File: config.mk
export PLATFORM = asap7
export DESIGN_NAME = full_handshake_rx
export DESIGN_NICKNAME = d
export VERILOG_FILES = /design/src/rtl/full_handshake_pkg.sv /design/src/rtl/full_handshake_rx_hs_sync.sv /design/src/rtl/full_handshake_rx.sv
export SDC_FILE = /design/constraint.sdc
export NUM_CORES = 1
export LEC_CHECK = 0
export ABC_CLOCK_PERIOD_IN_PS = 482
export BUFFER_PORTS_ARGS = -buffer_cell BUFx2_ASAP7_75t_R
export CAP_MARGIN = 10
export CORE_ASPECT_RATIO = 0.7
export CORE_UTILIZATION = 45
export CORNER = WC
export DETAILED_ROUTE_END_ITERATION = 8
export GPL_TIMING_DRIVEN = 0
export HOLD_SLACK_MARGIN = 12.0
export PLACE_DENSITY = 0.71
export SLEW_MARGIN = 20
export SYNTH_ARGS = -nofsm -noshare
export SYNTH_HDL_FRONTEND = slang
export SYNTH_SLANG_ARGS = --single-unit
File: constraint.sdc
# times in ps, capacitances in fF
create_clock -name clk_r -period 482 [get_ports clk_r]
set_clock_uncertainty 15 [all_clocks]
set_input_delay 48.2 -clock clk_r [delete_from_list [all_inputs] [get_ports clk_r]]
set_output_delay 48.2 -clock clk_r [all_outputs]
set_load 2 [all_outputs]
File: src/rtl/full_handshake_pkg.sv
// Definitions shared by both endpoints of the four-phase handshake link.
package full_handshake_pkg;

  localparam int DEFAULT_DATA_W = 32;

  typedef enum logic {
    IDLE = 1'b0,
    ACK  = 1'b1
  } hs_state_e;

endpackage

File: src/rtl/full_handshake_rx_hs_sync.sv
// Multi-flop level synchroniser for a single control bit crossing into the local clock domain.
module hs_sync #(
  parameter int STAGES = 2
) (
  input  logic clk,
  input  logic rst_n,
  input  logic d,
  output logic q
);

  logic [STAGES-1:0] sync_r;

  // Shift the asynchronous level through the synchroniser chain.
  always_ff @(posedge clk or negedge rst_n) begin
    if (!rst_n) begin
      sync_r <= {STAGES{1'b0}};
    end else begin
      sync_r <= {sync_r[STAGES-2:0], d};
    end
  end

  assign q = sync_r[STAGES-1];

endmodule

File: src/rtl/full_handshake_rx.sv
// Receive endpoint of the four-phase handshake link: captures the transmitter's word,
// presents it on valid/ready and returns the acknowledge level.
module full_handshake_rx
  import full_handshake_pkg::*;
#(
  parameter int DATA_W      = DEFAULT_DATA_W,
  parameter int SYNC_STAGES = 2,
  parameter int CNT_W       = 16
) (
  input  logic              clk_r,
  input  logic              rst_n_r,
  input  logic              req_in,
  input  logic [DATA_W-1:0] din,
  output logic              ack_out,
  output logic              dout_val,
  input  logic              dout_rdy,
  output logic [DATA_W-1:0] dout,
  output logic [CNT_W-1:0]  xfer_cnt
);

  logic              req_s;
  logic              take_s;
  hs_state_e         state_r;
  logic              dout_val_r;
  logic [DATA_W-1:0] dout_r;
  logic [CNT_W-1:0]  xfer_cnt_r;

  hs_sync #(
    .STAGES(SYNC_STAGES)
  ) u_req_sync (
    .clk  (clk_r),
    .rst_n(rst_n_r),
    .d    (req_in),
    .q    (req_s)
  );

  assign take_s = dout_val_r & dout_rdy;

  // Handshake FSM plus the single-word output register and accept counter.
  // The FSM looks at the pre-accept dout_val, so a word accepted this cycle
  // frees the buffer for a capture on the following cycle.
  always_ff @(posedge clk_r or negedge rst_n_r) begin
    if (!rst_n_r) begin
      state_r    <= IDLE;
      dout_val_r <= 1'b0;
      dout_r     <= {DATA_W{1'b0}};
      xfer_cnt_r <= {CNT_W{1'b0}};
    end else begin
      if (take_s) begin
        dout_val_r <= 1'b0;
        xfer_cnt_r <= xfer_cnt_r + CNT_W'(1);
      end
      case (state_r)
        IDLE: begin
          if (req_s && !dout_val_r) begin
            dout_r     <= din;
            dout_val_r <= 1'b1;
            state_r    <= ACK;
          end
        end
        ACK: begin
          if (!req_s) begin
            state_r <= IDLE;
          end
        end
        default: state_r <= IDLE;
      endcase
    end
  end

  assign ack_out  = (state_r == ACK);
  assign dout_val = dout_val_r;
  assign dout     = dout_r;
  assign xfer_cnt = xfer_cnt_r;

endmodule

-- Word-level counts from Yosys, hierarchy flattened
Cells that the tools add are included.
- register bits: 52
- bits in latches: 0
- memory bits (writable): 0
- memory bits (read-only): 0
- bits of input ports: 36
- output and inout bits: 50
- word-level logic and storage cells: 17
- memories: 0
- add/sub/neg operators: 1
- $mul: 0
- div/mod/pow operators: 0
- magnitude comparators: 0
- eq/ne operators: 0
- shifts and indexed selects: 0
- multiplexer cells: 6
- bitwise operators: 2
- reduce and logical (&&, ||, !) cells: 3
- operators with widths (operator ; number):
    $add A16 B1 Y16 const B ; 1
    $mux W1 ; 5
    $pmux W1 S2 ; 1
    $reduce_and A2 Y1 ; 1
    $and A1 B1 Y1 ; 1
    $logic_and A1 B1 Y1 ; 1
    $logic_not A1 Y1 ; 1
    $not A1 Y1 ; 1

-- Logic depth before layout (Yosys ltp)
Gate-level depths: netlist (run 1).
- depth after elaboration: 4
- depth in mapped cells: 5
- depth with buffers taken out: 4

-- By module
A second synthesis (run 1) with hierarchy kept.
- cell total of the unflattened synthesis: 222
- area total of the unflattened synthesis: 33.403 um^2
- modules (own cells, without submodules) (module ; times used ; cells an instance ; area each (um^2) ; sequential area each (um^2)):
    full_handshake_rx ; 1 ; 217 ; 32.455 ; 18.954
    hs_sync ; 1 ; 5 ; 0.948 ; 0.758

-- Worst setup path after synthesis (run 1)
OpenSTA, ideal clock, no wires.
- kind: reg-to-reg
- start point: reg xfer_cnt_r[3], in the netlist xfer_cnt[3]
- end point: reg xfer_cnt_r[7], in the netlist xfer_cnt[7]
- library setup time: 34.3 ps
- arrival time: 350.5 ps
- required time: 432.7 ps
- slack: 82.2 ps
- stages on the path, launching flop included: 6
- buffers on the path: 1
- clock period less this slack: 399.8 ps
- cells stage by stage: DFFASRHQNx1 -> OR2x2 -> OR5x1 -> BUFx6f -> OR3x1 -> XNOR2x2
- cells in the longest elaborated chain, start to end: 1
- RTL lines (element ; RTL line ; source):
    from (decl) ; full_handshake_rx.sv:26 ; logic [CNT_W-1:0] xfer_cnt_r;
    from (signal assigned) ; full_handshake_rx.sv:47 ; xfer_cnt_r <= {CNT_W{1'b0}};
    from (signal assigned) ; full_handshake_rx.sv:51 ; xfer_cnt_r <= xfer_cnt_r + CNT_W'(1);
    $add A16 B1 Y16 ; full_handshake_rx.sv:51 ;
Every way passes these cells.
A chain may end at the register's enable or synchronous reset.

-- Worst setup path after layout (run 1)
Same ends and word-level chain as after synthesis.

==> results of run 1 <==
==> cell usage after synthesis <==
| cell | instances |
|---|---|
| AND2x2 | 34 |
| DFFASRHQNx1 | 52 |
| AND3x1 | 1 |
| OR2x2 | 4 |
| XNOR2x2 | 5 |
| OR4x2 | 4 |
| NOR2x1 | 1 |
| TIEHIx1 | 1 |
| BUFx6f | 1 |
| OAI21x1 | 3 |
| INVx1 | 53 |
| OA21x2 | 3 |
| OR4x1 | 5 |
| BUFx2 | 7 |
| OR3x1 | 6 |
| OR5x1 | 1 |
| AO21x1 | 32 |
| XNOR2x1 | 7 |
==> area by class of cell <==
cell class / count / area share
Tap cell: 52 / 0.0316
Timing Repair Buffer: 134 / 0.211
Multi-Input combinational cell: 106 / 0.221
Buffer: 8 / 0.0137
Clock buffer: 7 / 0.0149
Sequential cell: 52 / 0.411
Tie cell: 52 / 0.0475
Inverter: 53 / 0.0484
==> worst max-delay path: stages (launching register included) <==
cell and delay (ps):
DFFASRHQNx1 124, OR2x2 47, OR5x1 77, BUFx6f 36, OR3x1 52, XNOR2x2 46
==> power breakdown <==
group	switching, W	internal, W
combinational	0.0000645	0.0000654
sequential	0.0000148	0.000126
clock	0.0000280	0.0000193
==> cell families (layout without fill, tap and decap cells) <==
group                     count (synthesis)  in the layout  synth area share
buffers and inverters                    61            202            0.0892
other                                     1             52           0.00131
DFF                                      52             52             0.591
xor gates and xnor gates                 12             12            0.0608
AOI/OAI and AO/OA                        38             38             0.104
and+or+nand+nor                          56             56             0.154
==> registers in the layout, summed over array words and instances, names as in the netlist <==
| name | count |
|---|---|
| dout_val | 1 |
| xfer_cnt | 16 |
| u_req_sync.sync_r | 2 |
| ack_out | 1 |
| dout | 32 |
==> final timing paths <==
path / slack, ps / start / to
min: 19 / din[24] / dout[24]
min in group asynchronous: 30 / rst_n_r / xfer_cnt[7]
min reg2reg: 51 / u_req_sync.sync_r[0] / u_req_sync.sync_r[1]
max in group asynchronous: 365 / rst_n_r / dout[6]
max reg2reg: 58 / xfer_cnt[3] / xfer_cnt[7]
max: 58 / xfer_cnt[3] / xfer_cnt[7]
==> metrics by stage <==
step	cell area (µm²)	total power (W)	setup slack, ps	instances
CTS	47.6	0.000321	59.0	459
finish	47.9	0.000319	58.5	464
global placement	43.3	0.000267	74.2	408
detailed placement	43.8	0.000270	70.5	410
floorplan	35.6	0.000224	82.2	271
global route	47.9	0.000332	51.3	464
==> placed cells by master (no fill, tap or decap), types with 2 or more instances in the layout <==
cell type    Yosys  final
OAI21x1          3      3
AND2x2          34     34
XNOR2x1          7      7
AO21x1          32     32
BUFx8            0      2
BUFx2            7    143
OR4x2            4      4
OR3x1            6      6
XNOR2x2          5      5
OA21x2           3      3
OR4x1            5      5
TIEHIx1          1     52
OR2x2            4      4
INVx1           53     53
DFFASRHQNx1     52     52
==> per-layer routing <==
layer	vias to the layer above	GRT usage	routed length, µm
M1	983	-	-
M2	1336	0.173	242
M3	167	0.138	310
M4	48	0.0334	83
M5	0	0.0322	38
M6	0	0	0
M7	-	0	0
==> metrics.md, run 1 <==
| Metric | Value |
|---|---|
| Status | finished, final reports clean |
| Antenna-violating nets left | 0 |
| Register area share after synthesis | 0.591 |
| Post-layout min period | 424 ps |
| Tightest Pin Transition | 88.5 ps |
| Total CTS buffers | 5 |
| Peak VDD IR | 2.54 mV |
| Final wirelength | 675 µm |
| GRT overflow | 0 |
| CTS root buf | BUFx2 |
| Mapped Area | 33.3 µm² |
| Via density | 5.46 |
| Mean Syn Cell Area | 0.152 µm² |
| Worst-Skew Late Latency | 83 ps |
| Initial core utilization | 0.463 |
| Fmax | 2360 MHz |
| PD cells | 6650 nW/µm² |
| Startpoint types | register |
| Synth unique cells | 18 |
| CTS hold repair buffers | 42 |
| Core ar. | 72.0 µm² |
| R2R depth | 5 |
| Synth area leader | DFFASRHQNx1 |
| Final Max Slew Viols | 0 |
| Ant. Diodes | 0 |
| DR WL/cell | about 1.5 µm |
| Via count | about 2500 |
| Port bufs | 85 |
| Hold slack | 19.3 ps |
| Hold Path Class | input pin to register |
| Arrival time worst endpoint | 465 ps |
| Footprint of the multi-input gates | 10.6 µm² |
| FP Rows | 26 |
| Hpwl dp | between 400 and 500 µm |
| Die X | 12.3 µm |
| Placer Congestion | approximately 0.55 |
| Setup CP Type | register to register |
| Fillers | 430 |
| Area growth syn-to-layout | 43.8% |
| TritonCTS clock tree | built |
| Utilization after layout | 0.665 |
| Yosys Warn Count | 1 |
| Clk slew on worst S/H paths | between 60 and 70 ps |
| Die ar. | 113 µm² |
| Clock Sinks | 52 |
| Critical Path End Type | register |
| Share of cells above drive strength 1 | 0.483 |
| Cts repair resizes | 0 |
| Die height | 9.20 µm |
| # setup viols final | 0 |
| H-tree Lvls | 2 |
| CP max FO | 8 |
| Unrepaired setup endpoints after global routing | no |
| Post-route DRC | 0 |
| Pleak | 453 nW |
| Fin nets | 448 |
| Rel. slew slack | 0.723 |
| Ports | 86 |
| Hold depth | 4 |
| First-pass GRT wire length | 1110 µm |
| Number of global-route vias before repair | 2442 |
| Gr usage total | 0.0761 |
| Post-route clock period utilization | 0.879 |
| Cells after synthesis | 220 |
| Top cell type's share of synthesized area | 0.591 |
| Register bit total from synthesis | 52 |
| Post-CTS setup buffer count | 0 |
| WP data required | around 520 ps |
| Synth top area cells | DFFASRHQNx1, AND2x2, AO21x1 |
| Sequential cell area | 19.7 µm² |
| Total Neg Setup Slack | 0 ps |
| Clock Tree Buf Depth | 2 |
| Fin. Hold Viols | 0 |
| Largest net degree at the start of global routing | 23 |
| Iteration-0 DRC Markers | 51 |
| Max-cap viol count | 0 |
| DRT Pass-1 Iters | 4 |
No activity file was read; power rests on OpenSTA's default activity.
==> run 2: changes to the inputs <==
- HOLD_SLACK_MARGIN: 12.0 -> 2.0
- PLACE_DENSITY: 0.71 -> 0.82
==> metrics.md, run 2 (synthesized netlist as in run 1, its figures left out) <==
| Metric | Value |
|---|---|
| Fin. Hold Viols | 0 (unchanged) |
| Core ar. | 72.0 µm² (unchanged) |
| # setup viols final | 0 (unchanged) |
| Most frequent cells in the layout | BUFx2, INVx1, DFFASRHQNx1, TIEHIx1, AND2x2 |
| H-tree Lvls | 2 (unchanged) |
| Fmax | 2320 MHz (-1.8%) |
| Ant. Diodes | 0 (unchanged) |
| Die height | 9.20 µm (unchanged) |
| Final non-filler cell total | 459 (-1.1%) |
| Reg-to-reg critical path startpoint | xfer_cnt[6] |
| Clock Tree Buf Depth | 2 (unchanged) |
| Pleak | 448 nW (-1.1%) |
| Final Max Slew Viols | 0 (unchanged) |
| WP data required | 525 ps (about the same) |
| Switching share of power | 0.349 (+0.0126) |
| Fin nets | 442 (-1.3%) |
| Peak VDD IR | 2.33 mV (-8.4%) |
| Int Power | 0.000208 W (-1.3%) |
| Number of global-route vias before repair | 2571 (+5.3%) |
| Arrival time worst endpoint | 474 ps (+9 ps) |
| Reg power frac | 0.441 (-0.002) |
| Status | finished, final reports clean |
| TritonCTS clock tree | built |
| Post-route clock period utilization | 0.894 (+0.0157) |
| Combinational Power Share | 0.408 (about the same) |
| DRT Pass-1 Iters | 4 (unchanged) |
| Gr usage total | 0.0784 (+0.00226) |
| Post-CTS setup buffer count | 0 (unchanged) |
| Tightest Pin Transition | 85.2 ps (-3.29 ps) |
| Dpl cells | 410 (unchanged) |
| Via count | 2524 (-0.39%) |
| Area growth syn-to-layout | 42.6% |
| Hold Path End | dout[17] |
| Hold depth | 4 (unchanged) |
| Hold Path Class | input pin to register |
| Antenna-violating nets left | 0 (unchanged) |
| Post-route DRC | 0 (unchanged) |
| Max Used Layer | M5 |
| Port bufs | 85 (unchanged) |
| Placed instance area | 43.8 µm² (about the same) |
| CP max FO | 5 (-3) |
| Clock Power Share | 0.151 (+0.003) |
| Hold path startpoint | din[17] |
| Hpwl dp | 521 µm (+5.7%) |
| Critical Path End Type | register |
| Post-layout min period | 431 ps (+7.54 ps) |
| Setup CP Type | register to register |
| Utilization after layout | 0.660 (-0.00547) |
| Unrepaired setup endpoints after global routing | no |
| Most common cell after layout, fill and taps aside | BUFx2 |
| Reg2Reg Setup Slack | 51 ps (-8 ps) |
| Reg-to-reg endpoint | xfer_cnt[15] |
| Largest net degree at the start of global routing | 24 (+4.3%) |
| Net switching component of the power | 0.000112 W (+4.3%) |
| PD cells | 6740 nW/µm² (+1.4%) |
| First-pass GRT wire length | 1150 µm (+4.1%) |
| M4 Routed Length | 84 µm (+1.2%) |
| Max-cap viol count | 0 (unchanged) |
| FP Rows | 26 (unchanged) |
| WL M3 | 330 µm (+6.5%) |
| Final wirelength | 696 µm (+3.1%) |
| Clock Sinks | 52 (unchanged) |
| Critical path launch point | xfer_cnt[6] |
| Clk slew on worst S/H paths | 77 ps (+13 ps) |
| Initial core utilization | 0.463 (unchanged) |
| Placer Congestion | 0.537 (-1.8%) |
| R2R depth | 4 (-1) |
| CTS root buf | BUFx2 |
| DR WL/cell | 1.52 µm (+4.2%) |
| Iteration-0 DRC Markers | 72 (+41%) |
| Die ar. | 113 µm² (unchanged) |
| Via density | 5.50 (+0.69%) |
| Total Neg Setup Slack | 0 ps (unchanged) |
| Worst-Skew Late Latency | 88 ps (+5 ps) |
| Total CTS buffers | 5 (unchanged) |
| Wl on M2 | 247 µm (+2.1%) |
| Tot Pwr | 0.000321 W (+0.58%) |
| GRT overflow | 0 (unchanged) |
| Largest register FFs | 32 (unchanged) |
| Ports | 86 (unchanged) |
| Die X | 12.3 µm (unchanged) |
| Final Cell Area | 47.5 µm² (-0.82%) |
| Rel. slew slack | 0.734 (+0.0103) |
| Share of cells above drive strength 1 | 0.477 (-0.00635) |
| Startpoint types | register |
==> run 2: cell type report <==
type / count / area [µm²]
Inverter: 53 / 2.32
Multi-Input combinational cell: 106 / 10.6
Timing Repair Buffer: 128 / 9.72
Sequential cell: 52 / 19.7
Clock inverter: 2 / 0.160
Buffer: 8 / 0.656
Tie cell: 52 / 2.27
Tap cell: 52 / 1.52
Clock buffer: 6 / 0.569
Fill cell: 384 / 24.5
==> run 2: power by group through the flow <==
stage               registers [W]  logic [W]  clock network, W
floorplan                0.000142  0.0000821                 0
detailed placement       0.000144   0.000126                 0
global placement         0.000143   0.000124                 0
global route             0.000143   0.000138         0.0000520
finish                   0.000141   0.000131         0.0000484
CTS                      0.000142   0.000131         0.0000495
==> run 2: per-stage QoR <==
stage               setup slack, ps  hold WS (ps)
floorplan                      82.2          4.95
global placement               74.4          40.2
detailed placement             69.1          35.1
CTS                            53.0          2.04
global route                   46.1          3.11
finish                         51.0          8.95
==> run 2: how the worst max path moves through the flow <==
stage / end / depth (start not counted)
detailed placement: xfer_cnt[7] / 5
global placement: xfer_cnt[7] / 5
CTS: xfer_cnt[15] / 4
finish: xfer_cnt[15] / 4
global route: xfer_cnt[15] / 4
floorplan: xfer_cnt[7] / 5
==> run 2: metal layers <==
layer	track usage	vias to the layer above
M1	-	970
M2	0.167	1354
M3	0.155	154
M4	0.0348	46
M5	0.0282	0
M6	0	0
M7	0	-
==> run 2: worst max-delay path: stages, from the launching register on <==
cell,delay [ps]
DFFASRHQNx1,135
OR3x1,72
OR4x2,85
OR4x1,70
XNOR2x1,22
==> run 2: timing repair <==
item | CTS | global route
endpoints found under the hold margin | 87 | 1
endpoints found under the setup margin | 0 | 0
hold buffers | 40 | 1
gates resized for setup | 0 | 0
==> run 3: changes to the inputs <==
- ABC_CLOCK_PERIOD_IN_PS: 482 -> 500
- clock period: 482 -> 500 ps (I/O delays scaled with it)
==> metrics.md, run 3 (synthesized netlist as in run 1, its figures left out) <==
| Metric | Value |
|---|---|
| Post-layout min period | 431 ps (+0.0695 ps) |
| Total CTS buffers | 5 (unchanged) |
| CP max FO | 5 (unchanged) |
| CP bufs+invs | 0 (unchanged) |
| WP data required | 543 ps (+18 ps) |
| WL M3 | 328 µm (-0.61%) |
| Crit-path leading delay family | simple AND/OR/NAND/NOR gates |
| Reg2Reg Setup Slack | 69 ps (+18 ps) |
| Unrepaired setup endpoints after global routing | no |
| Tot Pwr | 0.000309 W (-3.6%) |
| Status | finished, final reports clean |
| Fin. Hold Viols | 0 (unchanged) |
| Post-route clock period utilization | 0.862 (-0.0321) |
| Largest net degree at the start of global routing | 24 (unchanged) |
| Ports | 86 (unchanged) |
| Wl on M2 | 248 µm (+0.40%) |
| Final wirelength | 692 µm (-0.57%) |
| Fmax | 2320 MHz (about the same) |
| Gr usage total | 0.0784 (unchanged) |
| Final Cell Area | 47.5 µm² (-0.15%) |
| Hold Path End | dout_val |
| Crit path max-delay cell type | DFFASRHQNx1 |
| Die ar. | 113 µm² (unchanged) |
| Critical path launch point | xfer_cnt[6] |
| Tightest Pin Transition | 85.1 ps (-0.154 ps) |
| Port bufs | 85 (unchanged) |
| Arrival time worst endpoint | 474 ps (about the same) |
| Largest register FFs | 32 (unchanged) |
| Peak VDD IR | 2.24 mV (-3.6%) |
| Ant. Diodes | 0 (unchanged) |
| First-pass GRT wire length | 1150 µm (unchanged) |
| PD cells | 6510 nW/µm² (-3.5%) |
| Reg-to-reg critical path startpoint | xfer_cnt[6] |
| Setup CP Type | register to register |
| Initial core utilization | 0.463 (unchanged) |
| Fin nets | 441 (-0.23%) |
| Clk slew on worst S/H paths | 77 ps (about the same) |
| Post-route DRC | 0 (unchanged) |
| M4 Routed Length | 82 µm (-2.4%) |
| Crit path largest cell delay | 135 ps (about the same) |
| # setup viols final | 0 (unchanged) |
| FP Rows | 26 (unchanged) |
| TritonCTS clock tree | built |
| CP cell instances | OR3x1, OR4x2, OR4x1, XNOR2x1 |
| Most common cell after layout, fill and taps aside | BUFx2 |
| Die height | 9.20 µm (unchanged) |
| Clock Power Share | 0.151 (about the same) |
| Reg-to-reg endpoint | xfer_cnt[15] |
| Number of global-route vias before repair | 2571 (unchanged) |
| Startpoint types | register |
| Iteration-0 DRC Markers | 65 (-9.7%) |
| GRT overflow | 0 (unchanged) |
| Share of cells above drive strength 1 | 0.475 (-0.00129) |
| Max-cap viol count | 0 (unchanged) |
| CP Depth | 4 (unchanged) |
| Critical Path End Type | register |
| Area growth syn-to-layout | 42.4% |
| Antenna-violating nets left | 0 (unchanged) |
| Total Neg Setup Slack | 0 ps (unchanged) |
| Placer Congestion | 0.537 (unchanged) |
| Placed instance area | 43.8 µm² (unchanged) |
| Final Max Slew Viols | 0 (unchanged) |
| DR WL/cell | 1.51 µm (-0.36%) |
| Net switching component of the power | 0.000108 W (-3.7%) |
| Switching share of power | 0.349 (about the same) |
| Hpwl dp | 521 µm (unchanged) |
| Clock Tree Buf Depth | 2 (unchanged) |
| Hold depth | 4 (unchanged) |
| CTS hold repair buffers | 40 (unchanged) |
| Most frequent cells in the layout | BUFx2, INVx1, DFFASRHQNx1, TIEHIx1, AND2x2 |
| Combinational Power Share | 0.407 (about the same) |
| Rel. slew slack | 0.734 (about the same) |
| Via density | 5.48 (-0.34%) |
| Worst-Skew Late Latency | 88 ps (about the same) |
| Post-CTS setup buffer count | 0 (unchanged) |
| DRT Pass-1 Iters | 4 (unchanged) |
| Hold slack | 6.78 ps (-2.17 ps) |
| Die X | 12.3 µm (unchanged) |
| Int Power | 0.000201 W (-3.6%) |
| H-tree Lvls | 2 (unchanged) |
| Via count | 2510 (-0.55%) |
| CTS root buf | BUFx2 |
| Utilization after layout | 0.659 (-0.00101) |
| Clock Sinks | 52 (unchanged) |
| Hold Path Class | input pin to register |
| Hold path startpoint | dout_rdy |
| Core ar. | 72.0 µm² (unchanged) |
| R2R depth | 4 (unchanged) |
| Cts repair resizes | 0 (unchanged) |
| Reg power frac | 0.442 (about the same) |
| Pleak | 447 nW (-0.21%) |
[run 3: cell types whose count changed in the layout (fill, tap and decap cells not counted), sizes merged]
cell | before | now
BUF | 142 | 141
[run 3: final cells by class]
cell class,instances,area (µm²)
fillers,388,24.6
flip-flops and latches,52,19.7
multi-input cells,106,10.6
repair buffers,127,9.65
inverters,53,2.32
tie cells,52,2.27
well taps,52,1.52
plain buffers,8,0.656
clock buffers,6,0.569
clock inverters,2,0.160
[run 3: stage by stage]
step | std cells | setup WS (ps)
after floorplan | 271 | 100
after global placement | 408 | 92.4
final | 458 | 68.9
after global routing | 458 | 64.1
after detailed placement | 410 | 87.1
after CTS | 458 | 71.0
[run 3: routing by layer]
layer  GRT usage  vias up  part of all wire
M7             0        -                 0
M6             0        0                 0
M5        0.0282        0             0.048
M4        0.0348       46              0.12
M3         0.155      161              0.47
M2         0.167     1335              0.36
M1             -      968                 -
[run 3: worst max path at each step]
| stage | endpoint | slack, ps |
|---|---|---|
| after detailed placement | xfer_cnt[7] | 87 |
| after floorplan | xfer_cnt[7] | 100 |
| after global placement | xfer_cnt[7] | 92 |
| final | xfer_cnt[15] | 69 |
| after CTS | xfer_cnt[15] | 71 |
| after global routing | xfer_cnt[15] | 64 |
[run 3: worst reg2reg max path, stage by stage (launching register included)]
cell	delay, ps
DFFASRHQNx1	135
OR3x1	73
OR4x2	86
OR4x1	70
XNOR2x1	22
[run 3: power by group through the flow]
stage / registers, W / clock network [W] / logic (W)
after floorplan: 0.000137 / 0 / 0.0000792
after global placement: 0.000138 / 0 / 0.000119
after detailed placement: 0.000139 / 0 / 0.000122
after CTS: 0.000136 / 0.0000477 / 0.000126
after global routing: 0.000138 / 0.0000501 / 0.000133
final: 0.000136 / 0.0000467 / 0.000126
